### src/rtl/count_sched_pkg.sv
// Shared types and constants for the count_sched counter scheduler.
package count_sched_pkg;

    localparam int WIDTH = 4;
    localparam int CMIN  = 2;
    localparam int CMAX  = 10;

    typedef enum logic [1:0] {
        IDLE = 2'd0,
        LOAD = 2'd1,
        STEP = 2'd2,
        DONE = 2'd3
    } state_t;

    typedef enum logic {
        OP_LOAD = 1'b0,
        OP_STEP = 1'b1
    } op_t;

endpackage

### src/rtl/count_sched_if.sv
// Requester, counter-pin and response bundle for count_sched.
interface count_sched_if #(
    parameter int NREQ  = 2,
    parameter int WIDTH = 4
);
    localparam int IDW = (NREQ > 1) ? $clog2(NREQ) : 1;

    logic [NREQ-1:0]       req_valid;
    logic [NREQ-1:0]       req_ready;
    logic [NREQ-1:0]       req_op;
    logic [NREQ-1:0]       req_dir;
    logic [NREQ*WIDTH-1:0] req_arg;
    logic                  cnt_load_n;
    logic                  cnt_up_down;
    logic [WIDTH-1:0]      cnt_data_in;
    logic [WIDTH-1:0]      cnt_data_out;
    logic                  resp_valid;
    logic [IDW-1:0]        resp_id;
    logic [WIDTH-1:0]      resp_count;
    logic                  resp_err;
    logic                  busy;

    // Requesters and the counter model sit on the master side.
    modport master (
        output req_valid, req_op, req_dir, req_arg, cnt_data_out,
        input  req_ready, cnt_load_n, cnt_up_down, cnt_data_in,
        input  resp_valid, resp_id, resp_count, resp_err, busy
    );

    modport slave (
        input  req_valid, req_op, req_dir, req_arg, cnt_data_out,
        output req_ready, cnt_load_n, cnt_up_down, cnt_data_in,
        output resp_valid, resp_id, resp_count, resp_err, busy
    );
endinterface

### src/rtl/count_sched_arb.sv
// One-hot grant generator: rotating priority from ptr_i, or fixed lowest-index
// priority when COUNT_SCHED_FIXED_PRIO_EN is defined.
module count_sched_arb #(
    parameter int NREQ = 2,
    parameter int IDW  = 1
) (
    input  logic [NREQ-1:0] req_i,
`ifndef COUNT_SCHED_FIXED_PRIO_EN
    input  logic [IDW-1:0]  ptr_i,
`endif
    output logic [NREQ-1:0] gnt_o,
    output logic [IDW-1:0]  id_o,
    output logic            any_o
);

    // Walk candidates from lowest to highest priority so the best one is written last.
    always_comb begin
        gnt_o = '0;
        id_o  = '0;
        any_o = |req_i;
`ifdef COUNT_SCHED_FIXED_PRIO_EN
        for (int i = NREQ - 1; i >= 0; i--) begin
            id_o = req_i[i] ? IDW'(i) : id_o;
        end
`else
        for (int k = NREQ - 1; k >= 0; k--) begin
            id_o = req_i[(int'(ptr_i) + k) % NREQ] ? IDW'((int'(ptr_i) + k) % NREQ) : id_o;
        end
`endif
        if (any_o) begin
            gnt_o[id_o] = 1'b1;
        end else begin
            gnt_o = '0;
        end
    end

endmodule

### src/rtl/count_sched.sv
// Scheduler sharing one loadable up/down mod counter between NREQ requesters.
// Optional COUNT_SCHED_FIXED_PRIO_EN selects fixed priority instead of round-robin.
module count_sched
    import count_sched_pkg::*;
#(
    parameter int NREQ  = 2,
    parameter int WIDTH = count_sched_pkg::WIDTH,
    parameter int CMIN  = count_sched_pkg::CMIN,
    parameter int CMAX  = count_sched_pkg::CMAX
) (
    input logic          clock,
    input logic          resetn,
    count_sched_if.slave bus
);
    localparam int IDW = (NREQ > 1) ? $clog2(NREQ) : 1;

    state_t           state_q, state_d;
    op_t              op_q, op_d;
    logic             dir_q, dir_d;
    logic [WIDTH-1:0] arg_q, arg_d;
    logic [WIDTH-1:0] rem_q, rem_d;
    logic [IDW-1:0]   id_q, id_d;
    logic             err_q, err_d;

    logic [NREQ-1:0]  gnt_s;
    logic [IDW-1:0]   gnt_id_s;
    logic             any_s;
    logic [WIDTH-1:0] win_arg_s;
    logic             legal_s;

`ifndef COUNT_SCHED_FIXED_PRIO_EN
    logic [IDW-1:0]   rr_q, rr_d;
`endif

    count_sched_arb #(.NREQ(NREQ), .IDW(IDW)) u_arb (
        .req_i (bus.req_valid),
`ifndef COUNT_SCHED_FIXED_PRIO_EN
        .ptr_i (rr_q),
`endif
        .gnt_o (gnt_s),
        .id_o  (gnt_id_s),
        .any_o (any_s)
    );

    assign win_arg_s = bus.req_arg[int'(gnt_id_s)*WIDTH +: WIDTH];
    assign legal_s   = (arg_q >= WIDTH'(CMIN)) && (arg_q <= WIDTH'(CMAX));

    // State and command registers.
    always_ff @(posedge clock) begin
        if (!resetn) begin
            state_q <= IDLE;
            op_q    <= OP_LOAD;
            dir_q   <= 1'b0;
            arg_q   <= '0;
            rem_q   <= '0;
            id_q    <= '0;
            err_q   <= 1'b0;
`ifndef COUNT_SCHED_FIXED_PRIO_EN
            rr_q    <= '0;
`endif
        end else begin
            state_q <= state_d;
            op_q    <= op_d;
            dir_q   <= dir_d;
            arg_q   <= arg_d;
            rem_q   <= rem_d;
            id_q    <= id_d;
            err_q   <= err_d;
`ifndef COUNT_SCHED_FIXED_PRIO_EN
            rr_q    <= rr_d;
`endif
        end
    end

    // Next state and pin drive; reset overrides everything with the freeze pattern.
    always_comb begin
        state_d         = state_q;
        op_d            = op_q;
        dir_d           = dir_q;
        arg_d           = arg_q;
        rem_d           = rem_q;
        id_d            = id_q;
        err_d           = err_q;
`ifndef COUNT_SCHED_FIXED_PRIO_EN
        rr_d            = rr_q;
`endif
        bus.req_ready   = '0;
        bus.cnt_load_n  = 1'b0;
        bus.cnt_up_down = 1'b0;
        bus.cnt_data_in = bus.cnt_data_out;
        bus.resp_valid  = 1'b0;
        bus.resp_id     = '0;
        bus.resp_count  = '0;
        bus.resp_err    = 1'b0;
        bus.busy        = resetn && (state_q != IDLE);

        case (state_q)
            IDLE: begin
                bus.req_ready = gnt_s;
                if (any_s) begin
                    op_d  = op_t'(bus.req_op[gnt_id_s]);
                    dir_d = bus.req_dir[gnt_id_s];
                    arg_d = win_arg_s;
                    rem_d = win_arg_s;
                    id_d  = gnt_id_s;
                    err_d = 1'b0;
`ifndef COUNT_SCHED_FIXED_PRIO_EN
                    rr_d  = (int'(gnt_id_s) == NREQ - 1) ? '0 : gnt_id_s + IDW'(1);
`endif
                    if (!bus.req_op[gnt_id_s]) begin
                        state_d = LOAD;
                    end else if (win_arg_s != '0) begin
                        state_d = STEP;
                    end else begin
                        state_d = DONE;
                    end
                end else begin
                    state_d = IDLE;
                end
            end
            LOAD: begin
                if (legal_s) begin
                    bus.cnt_data_in = arg_q;
                end else begin
                    err_d = 1'b1;
                end
                state_d = DONE;
            end
            STEP: begin
                bus.cnt_load_n  = 1'b1;
                bus.cnt_up_down = dir_q;
                rem_d           = rem_q - WIDTH'(1);
                if (rem_q == WIDTH'(1)) begin
                    state_d = DONE;
                end else begin
                    state_d = STEP;
                end
            end
            DONE: begin
                bus.resp_valid = 1'b1;
                bus.resp_id    = id_q;
                bus.resp_count = bus.cnt_data_out;
                bus.resp_err   = err_q;
                state_d        = IDLE;
            end
            default: begin
                state_d = IDLE;
            end
        endcase

        if (!resetn) begin
            bus.req_ready   = '0;
            bus.cnt_load_n  = 1'b0;
            bus.cnt_up_down = 1'b0;
            bus.cnt_data_in = bus.cnt_data_out;
            bus.resp_valid  = 1'b0;
            bus.resp_id     = '0;
            bus.resp_count  = '0;
            bus.resp_err    = 1'b0;
        end else begin
            bus.busy = state_q != IDLE;
        end
    end

endmodule

### src/flat_wrapper.sv
// flat-port wrapper written by rule: the top's interface ports become plain ports
module count_sched_flat import count_sched_pkg::*;
#(
    parameter int NREQ  = 2,
    parameter int WIDTH = count_sched_pkg::WIDTH,
    parameter int CMIN  = count_sched_pkg::CMIN,
    parameter int CMAX  = count_sched_pkg::CMAX
)
  (clock, resetn, bus_req_valid, bus_req_op, bus_req_dir, bus_req_arg, bus_cnt_data_out, bus_req_ready, bus_cnt_load_n, bus_cnt_up_down, bus_cnt_data_in, bus_resp_valid, bus_resp_id, bus_resp_count, bus_resp_err, bus_busy);
  count_sched_if #(.NREQ(NREQ), .WIDTH(WIDTH)) bus_i ();
  input logic clock;
  input logic resetn;
  input wire logic [$bits(bus_i.req_valid)-1:0] bus_req_valid;
  input wire logic [$bits(bus_i.req_op)-1:0] bus_req_op;
  input wire logic [$bits(bus_i.req_dir)-1:0] bus_req_dir;
  input wire logic [$bits(bus_i.req_arg)-1:0] bus_req_arg;
  input wire logic [$bits(bus_i.cnt_data_out)-1:0] bus_cnt_data_out;
  output wire logic [$bits(bus_i.req_ready)-1:0] bus_req_ready;
  output wire logic [$bits(bus_i.cnt_load_n)-1:0] bus_cnt_load_n;
  output wire logic [$bits(bus_i.cnt_up_down)-1:0] bus_cnt_up_down;
  output wire logic [$bits(bus_i.cnt_data_in)-1:0] bus_cnt_data_in;
  output wire logic [$bits(bus_i.resp_valid)-1:0] bus_resp_valid;
  output wire logic [$bits(bus_i.resp_id)-1:0] bus_resp_id;
  output wire logic [$bits(bus_i.resp_count)-1:0] bus_resp_count;
  output wire logic [$bits(bus_i.resp_err)-1:0] bus_resp_err;
  output wire logic [$bits(bus_i.busy)-1:0] bus_busy;
  assign bus_i.req_valid = bus_req_valid;
  assign bus_i.req_op = bus_req_op;
  assign bus_i.req_dir = bus_req_dir;
  assign bus_i.req_arg = bus_req_arg;
  assign bus_i.cnt_data_out = bus_cnt_data_out;
  assign bus_req_ready = bus_i.req_ready;
  assign bus_cnt_load_n = bus_i.cnt_load_n;
  assign bus_cnt_up_down = bus_i.cnt_up_down;
  assign bus_cnt_data_in = bus_i.cnt_data_in;
  assign bus_resp_valid = bus_i.resp_valid;
  assign bus_resp_id = bus_i.resp_id;
  assign bus_resp_count = bus_i.resp_count;
  assign bus_resp_err = bus_i.resp_err;
  assign bus_busy = bus_i.busy;
  count_sched #(.NREQ(NREQ), .WIDTH(WIDTH), .CMIN(CMIN), .CMAX(CMAX)) u_core (.clock(clock), .resetn(resetn), .bus(bus_i));
endmodule
### config.mk
export PLATFORM = ihp-sg13g2
export DESIGN_NAME = count_sched_flat
export DESIGN_NICKNAME = d
export VERILOG_FILES = /design/src/rtl/count_sched_pkg.sv /design/src/rtl/count_sched_if.sv /design/src/rtl/count_sched_arb.sv /design/src/rtl/count_sched.sv /design/src/flat_wrapper.sv
export SDC_FILE = /design/constraint.sdc
export NUM_CORES = 1
export LEC_CHECK = 0
export ABC_AREA = 1
export BUFFER_PORTS_ARGS = -buffer_cell sg13g2_buf_2
export CAP_MARGIN = 20
export CORE_AREA = 24 24 87 90
export DETAILED_ROUTE_END_ITERATION = 12
export DIE_AREA = 0 0 111 114
export PLACE_DENSITY = 0.79
export SLEW_MARGIN = 20
export SYNTH_ARGS = -nofsm -noshare
export SYNTH_HDL_FRONTEND = slang
export SYNTH_SLANG_ARGS = --single-unit
### constraint.sdc
create_clock -name clock -period 0.9 [get_ports clock]
set_clock_uncertainty 0.15 [all_clocks]
set_input_delay 0.18 -clock clock [delete_from_list [all_inputs] [get_ports clock]]
set_output_delay 0.18 -clock clock [all_outputs]
set_load 0.005 [all_outputs]
==> reports/metrics.cfg, run 1 <==
[routing]
drtIter0Drc = 96
dr.pass1.iters = 4
wl_um = 5480
wl_per_cell_um = 21.3
ant_nets = 0
vias_per_cell = 5.22
wl_metal3_um = 2190
drt-metal2-wl_um = 2900
drc_errors = 0
via_count = 1342
wl_metal4_um = 389

[floorplanning]
die_area_sq_mm = 0.0127
start_util = 0.454
die_w_um = 111
taps = 0
core_sq_mm = 0.00380
ios = 36
fp-row-count = 16
die_h_um = 114

[finish]
ff_latch_area_sq_um = 695
num-fill-cells = 182
n_antenna_cell = 0
syn2layout_area_growth_pct = 70.5
final_cells = 257
multiInputGateArea_sq_mm = 0.00102
nNetsFinal = 278
drive_above_1_share = 0.440

[timing]
drv_fanout = 0
max_freq_mhz = 710
tightest_slew_ns = 0.187
hold_viol_final = 0
final.setup.worst_slack_ns = -0.509
rsz0062_at_grt = true
finalCriticalPeriod_ns = 1.41
maxSlewHeadroom = 0.925
finalCritPeriodShare = 1.57
drv_slew = 0
finalSetupViolCount = 30

[job]
maxCapViolCount = 0

[hold_path]
holdCritPathClass = input pin to flip-flop
worstHoldEndpoint = u_core.dir_q
worstHoldStart = bus_req_dir[1]
hold_path_depth = 3

[clocking]
clockBufferDepth = 2
cts_root_buf = buf_2
htreeDepth = 1
clock_latency_ns = 0.18
cts_tree = built
clk_pin_slew_worst_paths_ns = 0.09
numCtsBuffers = 3
cts_hold_buf = 0
cts_num_sinks = 14

[power]
switching_share = 0.305
power.density_mw_per_mm2 = 778
p_comb_frac = 0.447
leakage_nw = 73.9
seqPwrFrac = 0.463
clkPwrFrac = 0.090
power.switching_mw = 0.699
vdd_ir_drop_max_mv = 10.1
p_int_mw = 1.59

[placed_design]
dp.cells = 233
pre_cts_ws_ns = -0.277
post-dp-hpwl_um = 3860
gp_congestion = 0.549
portBuffers = 35

[critical_path]
crit_path_start_kind = flip-flop
path_max_fanout = 7
rr_endpoint = u_core.dir_q
end_kind = output port
crit-reg2reg-launch = u_core.state_q[0]
crit_start = u_core.arg_q[1]
path_class = flip-flop to output port
crit_required_ns = 0.57
arrival_ns = 1.08
r2r_slack_ns = -0.39
reg2regPathDepth = 10

[global_routing]
grt_pass1_vias = 1304
overflow = 0
grt_max_degree = 9
antenna_found_initial = 0
grt_pass1_wl_um = 8400
grtUsageTotal = 0.0597

[synth]
synth_cells = 138
yosysUniqueCellTypes = 20
syn-mean-instance-area_sq_um = 12.5
synth_area_sq_mm = 0.00173
yosysTopAreaCell = dfrbpq_1
synth_top_area_share = 0.397
synth.yosys.seq_area_share = 0.397
synth_warnings = 1
synth_area_leaders = dfrbpq_1 (40%), nand2_1 (9.7%), o21ai_1 (7.9%)
ys_seq_elements = 14

[run_status]
status = finished with violations
violations = negative setup slack

[routing by layer]
layer   global-route usage  vias to the layer above  part of all wire
Metal5                   0                        -                 0
Metal4             0.00154                        0             0.071
Metal3              0.0779                       66              0.40
Metal2               0.173                      595              0.53
Metal1                   -                      681                 -
[state kept, by name, summed over array words and instances (netlist names)]
name	count
u_core.err_q	1
u_core.rem_q	4
u_core.rr_q	1
u_core.arg_q	4
u_core.dir_q	1
u_core.id_q	1
u_core.state_q	2
[repair_timing]
action,CTS,global route
endpoints found under the setup margin,30,30
setup buffers,31,13
resized for setup,44,20
pin swaps,20,15
cloned,0,0
[synthesized netlist by cell type (all sizes together)]
cell / count
nand3: 7
nor2: 22
nor3: 6
a21oi: 15
a221oi: 1
o21ai: 15
nand2: 27
inv: 23
a21o: 1
nor2b: 3
nand4: 1
tiehi: 1
mux2: 1
dfrbpq: 14
buf: 1
[through the flow]
step                power (mW)  area (sq um)  hold slack, ns  utilization  TNS [ns]
floorplan                 1.43          1840           0.117            -    -0.870
global placement          1.73          2510           0.138        0.659     -4.04
detailed placement        1.76          2510           0.148        0.659     -5.01
CTS                       2.19          2910          0.0384        0.764     -9.64
global route              2.42          2940          0.0349        0.773    -12.45
finish                    2.29          2940          0.0530        0.773    -10.18
[cell usage in the layout (no fill, tap or decap), types with 2 or more instances in the layout]
| cell type | count |
|---|---|
| nor3_2 | 4 |
| a21oi_1 | 8 |
| buf_1 | 53 |
| nor2b_1 | 2 |
| dfrbpq_2 | 5 |
| nor2_1 | 5 |
| tiehi | 14 |
| nand2_2 | 15 |
| buf_8 | 6 |
| inv_2 | 5 |
| inv_1 | 13 |
| nor2_2 | 17 |
| nor3_1 | 2 |
| nand2_1 | 12 |
| buf_2 | 47 |
| nand3_1 | 7 |
| dfrbpq_1 | 9 |
| a21oi_2 | 7 |
| o21ai_1 | 15 |
| inv_4 | 5 |
[power groups by stage]
stage / logic, mW / registers [mW] / clock network, mW
global placement: 0.654 / 1.07 / 0
finish: 1.02 / 1.06 / 0.207
floorplan: 0.349 / 1.08 / 0
CTS: 0.930 / 1.06 / 0.208
global route: 1.11 / 1.06 / 0.238
detailed placement: 0.684 / 1.08 / 0
[cell type report]
class / instances / area share
multi-input cells: 99 / 0.345
repair buffers: 103 / 0.317
flip-flops and latches: 14 / 0.236
inverters: 23 / 0.0549
tie cells: 14 / 0.0345
clock buffers: 4 / 0.0117
[worst max path at each step]
stage	endpoint	slack, ns	cells after the start
after floorplan	bus_cnt_data_in[0]	-0.13	7
after global placement	bus_cnt_data_in[0]	-0.19	8
after detailed placement	bus_cnt_data_in[0]	-0.28	8
after CTS	bus_cnt_data_in[0]	-0.47	8
after global routing	bus_cnt_data_in[0]	-0.63	8
final	bus_cnt_data_in[0]	-0.51	8
[cell families after synthesis]
family	count (synthesis)	synth area share
AND/OR/NAND/NOR	66	0.320
buffers and inverters	24	0.0883
multiplexers	1	0.0105
other	1	0.00421
AO/OA/AOI/OAI	32	0.180
flip-flops	14	0.397
[worst max-delay path, cell delays in order (launching register included)]
cell and delay [ns]:
dfrbpq_2 0.21, nor2_2 0.07, nor2_2 0.04, o21ai_1 0.04, nand3_1 0.12, nor2_2 0.16, nand2_1 0.10, o21ai_1 0.05
buf_2 0.10
(Power assumes the default switching activity.)
==> run 2: changes to the inputs <==
--- a/config.mk
+++ b/config.mk
@@ -11,8 +11,7 @@
 export CORE_AREA = 24 24 87 90
 export DETAILED_ROUTE_END_ITERATION = 12
 export DIE_AREA = 0 0 111 114
-export PLACE_DENSITY = 0.79
-export SLEW_MARGIN = 20
+export PLACE_DENSITY = 0.72
 export SYNTH_ARGS = -nofsm -noshare
 export SYNTH_HDL_FRONTEND = slang
 export SYNTH_SLANG_ARGS = --single-unit
==> run 2 against run 1 <==
Sequential power is essentially flat. Worst hold slack lost 0.032 ns. Critical path depth is the same. Count of clock-buffer cells in the layout is the same. Sequential share of layout area grew 0.39 points. Clock power grew 7%. Non-clock buffer count shrank 2. Die area is the same. Critical path type unchanged. Core utilization shrank 1.2 points. The flow still finishes with violations (negative setup slack).
==> reports/metrics.cfg, run 2 (synthesis results as in run 1) <==
[power]
leakage_nw = 76.3  ; +3.2%
vdd_ir_drop_max_mv = 7.88  ; -22%
power.density_mw_per_mm2 = 766  ; -1.6%

[critical_path]
r2r_slack_ns = -0.31  ; +0.08 ns
crit_start = u_core.arg_q[2]
crit_path_start_kind = flip-flop
worstSetupPathDepth = 8  ; unchanged
cp_num_buf_inv = 2  ; +1
reg2regPathDepth = 10  ; unchanged
cp_slowest_cell = dfrbpq_2
rr_endpoint = u_core.rem_q[3]
end_kind = output port
crit_end = bus_cnt_data_in[3]
cpPeakStageDelay_ns = 0.22  ; about the same
crit_chain = nor2_2, nor2_1, o21ai_1, nand3_1, nor2_2, buf_2, o21ai_1, buf_2
crit_family = simple AND/OR/NAND/NOR gates
crit-reg2reg-launch = u_core.state_q[0]
path_class = flip-flop to output port
arrival_ns = 1.10  ; +0.02 ns
path_max_fanout = 6  ; -1
crit_required_ns = 0.57  ; about the same

[finish]
reg_top3 = u_core.arg_q (4), u_core.rem_q (4), u_core.state_q (2)
nNetsFinal = 276  ; -0.72%
drive_above_1_share = 0.431  ; -0.00832
syn2layout_area_growth_pct = 67.7
mostFrequentLayoutCell = buf_1
stdcell_area_sq_mm = 0.00289  ; -1.6%
n_antenna_cell = 0  ; unchanged
final_cells = 255  ; -0.78%
final_cell_mix = buf_1 (51), buf_2 (49), nand2_2 (16)

[job]
maxCapViolCount = 0  ; unchanged

[run_status]
status = finished with violations
violations = negative setup slack

[floorplanning]
core_sq_mm = 0.00380  ; unchanged
start_util = 0.454  ; unchanged
taps = 0  ; unchanged
fp-row-count = 16  ; unchanged
die_w_um = 111  ; unchanged
die_area_sq_mm = 0.0127  ; unchanged
die_h_um = 114  ; unchanged
ios = 36  ; unchanged

[timing]
tightest_slew_ns = 0.170  ; -0.0171 ns
maxSlewHeadroom = 0.932  ; +0.00681
rsz0062_at_grt = true
final.setup.worst_slack_ns = -0.530  ; -0.0216 ns
drv_slew = 0  ; unchanged
finalSetupViolCount = 30  ; unchanged
finalCritPeriodShare = 1.59  ; +0.0240
max_freq_mhz = 699  ; -1.5%
hold_viol_final = 0  ; unchanged
drv_fanout = 0  ; unchanged
finalCriticalPeriod_ns = 1.43  ; +0.0216 ns

[clocking]
clockBufferDepth = 2  ; unchanged
htreeDepth = 1  ; unchanged
cts_root_buf = buf_2
clk_pin_slew_worst_paths_ns = 0.10  ; about the same
cts_num_sinks = 14  ; unchanged
numCtsBuffers = 3  ; unchanged
cts_tree = built
clock_latency_ns = 0.19  ; about the same
cts_hold_buf = 0  ; unchanged

[global_routing]
grtUsageTotal = 0.0625  ; +0.00288
grt_pass1_vias = 1362  ; +4.4%
antenna_found_initial = 0  ; unchanged
grt_pass1_wl_um = 8710  ; +3.8%
grt_max_degree = 9  ; unchanged
overflow = 0  ; unchanged

[routing]
via_count = 1340  ; -0.15%
wl_per_cell_um = 21.6  ; +1.4%
vias_per_cell = 5.25  ; +0.63%
wl_um = 5510  ; +0.58%
dr.pass1.iters = 4  ; unchanged
ant_nets = 0  ; unchanged
drtIter0Drc = 100  ; +4.2%
drc_errors = 0  ; unchanged

[placed_design]
dp.cells = 231  ; -0.86%
dpl-instance-area_sq_mm = 0.00249  ; -0.65%
portBuffers = 35  ; unchanged
post-dp-hpwl_um = 3990  ; +3.3%
gp_congestion = 0.549  ; about the same

[hold_path]
holdCritPathClass = input pin to flip-flop

## run 2: how the worst min path moves through the flow
stage,startpoint,end,slack [ns],cells after the start
6_report,bus_req_dir[1],u_core.dir_q,0.02,3
2_1_floorplan,resetn,u_core.arg_q[1],0.12,2
3_5_place_dp,u_core.err_q,u_core.err_q,0.14,2
3_3_place_gp,u_core.err_q,u_core.err_q,0.14,2
4_1_cts,bus_req_dir[1],u_core.dir_q,0.01,3
5_1_grt,bus_req_dir[1],u_core.dir_q,0.006,3
## run 2: worst register-to-register path, stage by stage (launching register included)
cell,delay (ns)
dfrbpq_2,0.22
buf_2,0.08
nor2_2,0.08
buf_1,0.10
buf_2,0.08
nand2_2,0.06
nand2_2,0.07
inv_2,0.04
buf_2,0.08
buf_1,0.07
a21oi_1,0.07
## run 2: metal layers
metal | routed length (um) | vias up | track usage | share of wire
Metal1 | - | 679 | - | -
Metal2 | 3040 | 598 | 0.176 | 0.55
Metal3 | 2100 | 63 | 0.0830 | 0.38
Metal4 | 375 | 0 | 0.00501 | 0.068
Metal5 | 0 | - | 0 | 0
## run 2: power breakdown
part / switching [mW] / internal (mW)
sequential: 0.0572 / 1.01
combinational: 0.486 / 0.445
clock: 0.142 / 0.0800
## run 2: cell type report
type | count | area (sq um)
inverters | 23 | 156
fillers | 183 | 909
flip-flops and latches | 14 | 695
clock buffers | 4 | 34.5
multi-input cells | 99 | 1010
repair buffers | 101 | 898
tie cells | 14 | 102
## run 2: timing repair
| action | in CTS | in global routing |
|---|---|---|
| resized for setup | 40 | 10 |
| pin swaps | 17 | 13 |
| setup endpoints to repair | 30 | 30 |
| setup buffers | 22 | 6 |
## run 2: metrics by stage
step / hold WS, ns / power (mW) / TNS (ns) / utilization / worst slack [ns]
6_report: 0.0206 / 2.22 / -9.14 / 0.761 / -0.530
5_1_grt: 0.00600 / 2.35 / -11.25 / 0.761 / -0.656
4_1_cts: 0.0148 / 2.17 / -8.54 / 0.752 / -0.493
3_5_place_dp: 0.144 / 1.75 / -4.80 / 0.655 / -0.281
3_3_place_gp: 0.136 / 1.71 / -4.12 / 0.655 / -0.209
2_1_floorplan: 0.117 / 1.43 / -0.870 / - / -0.126
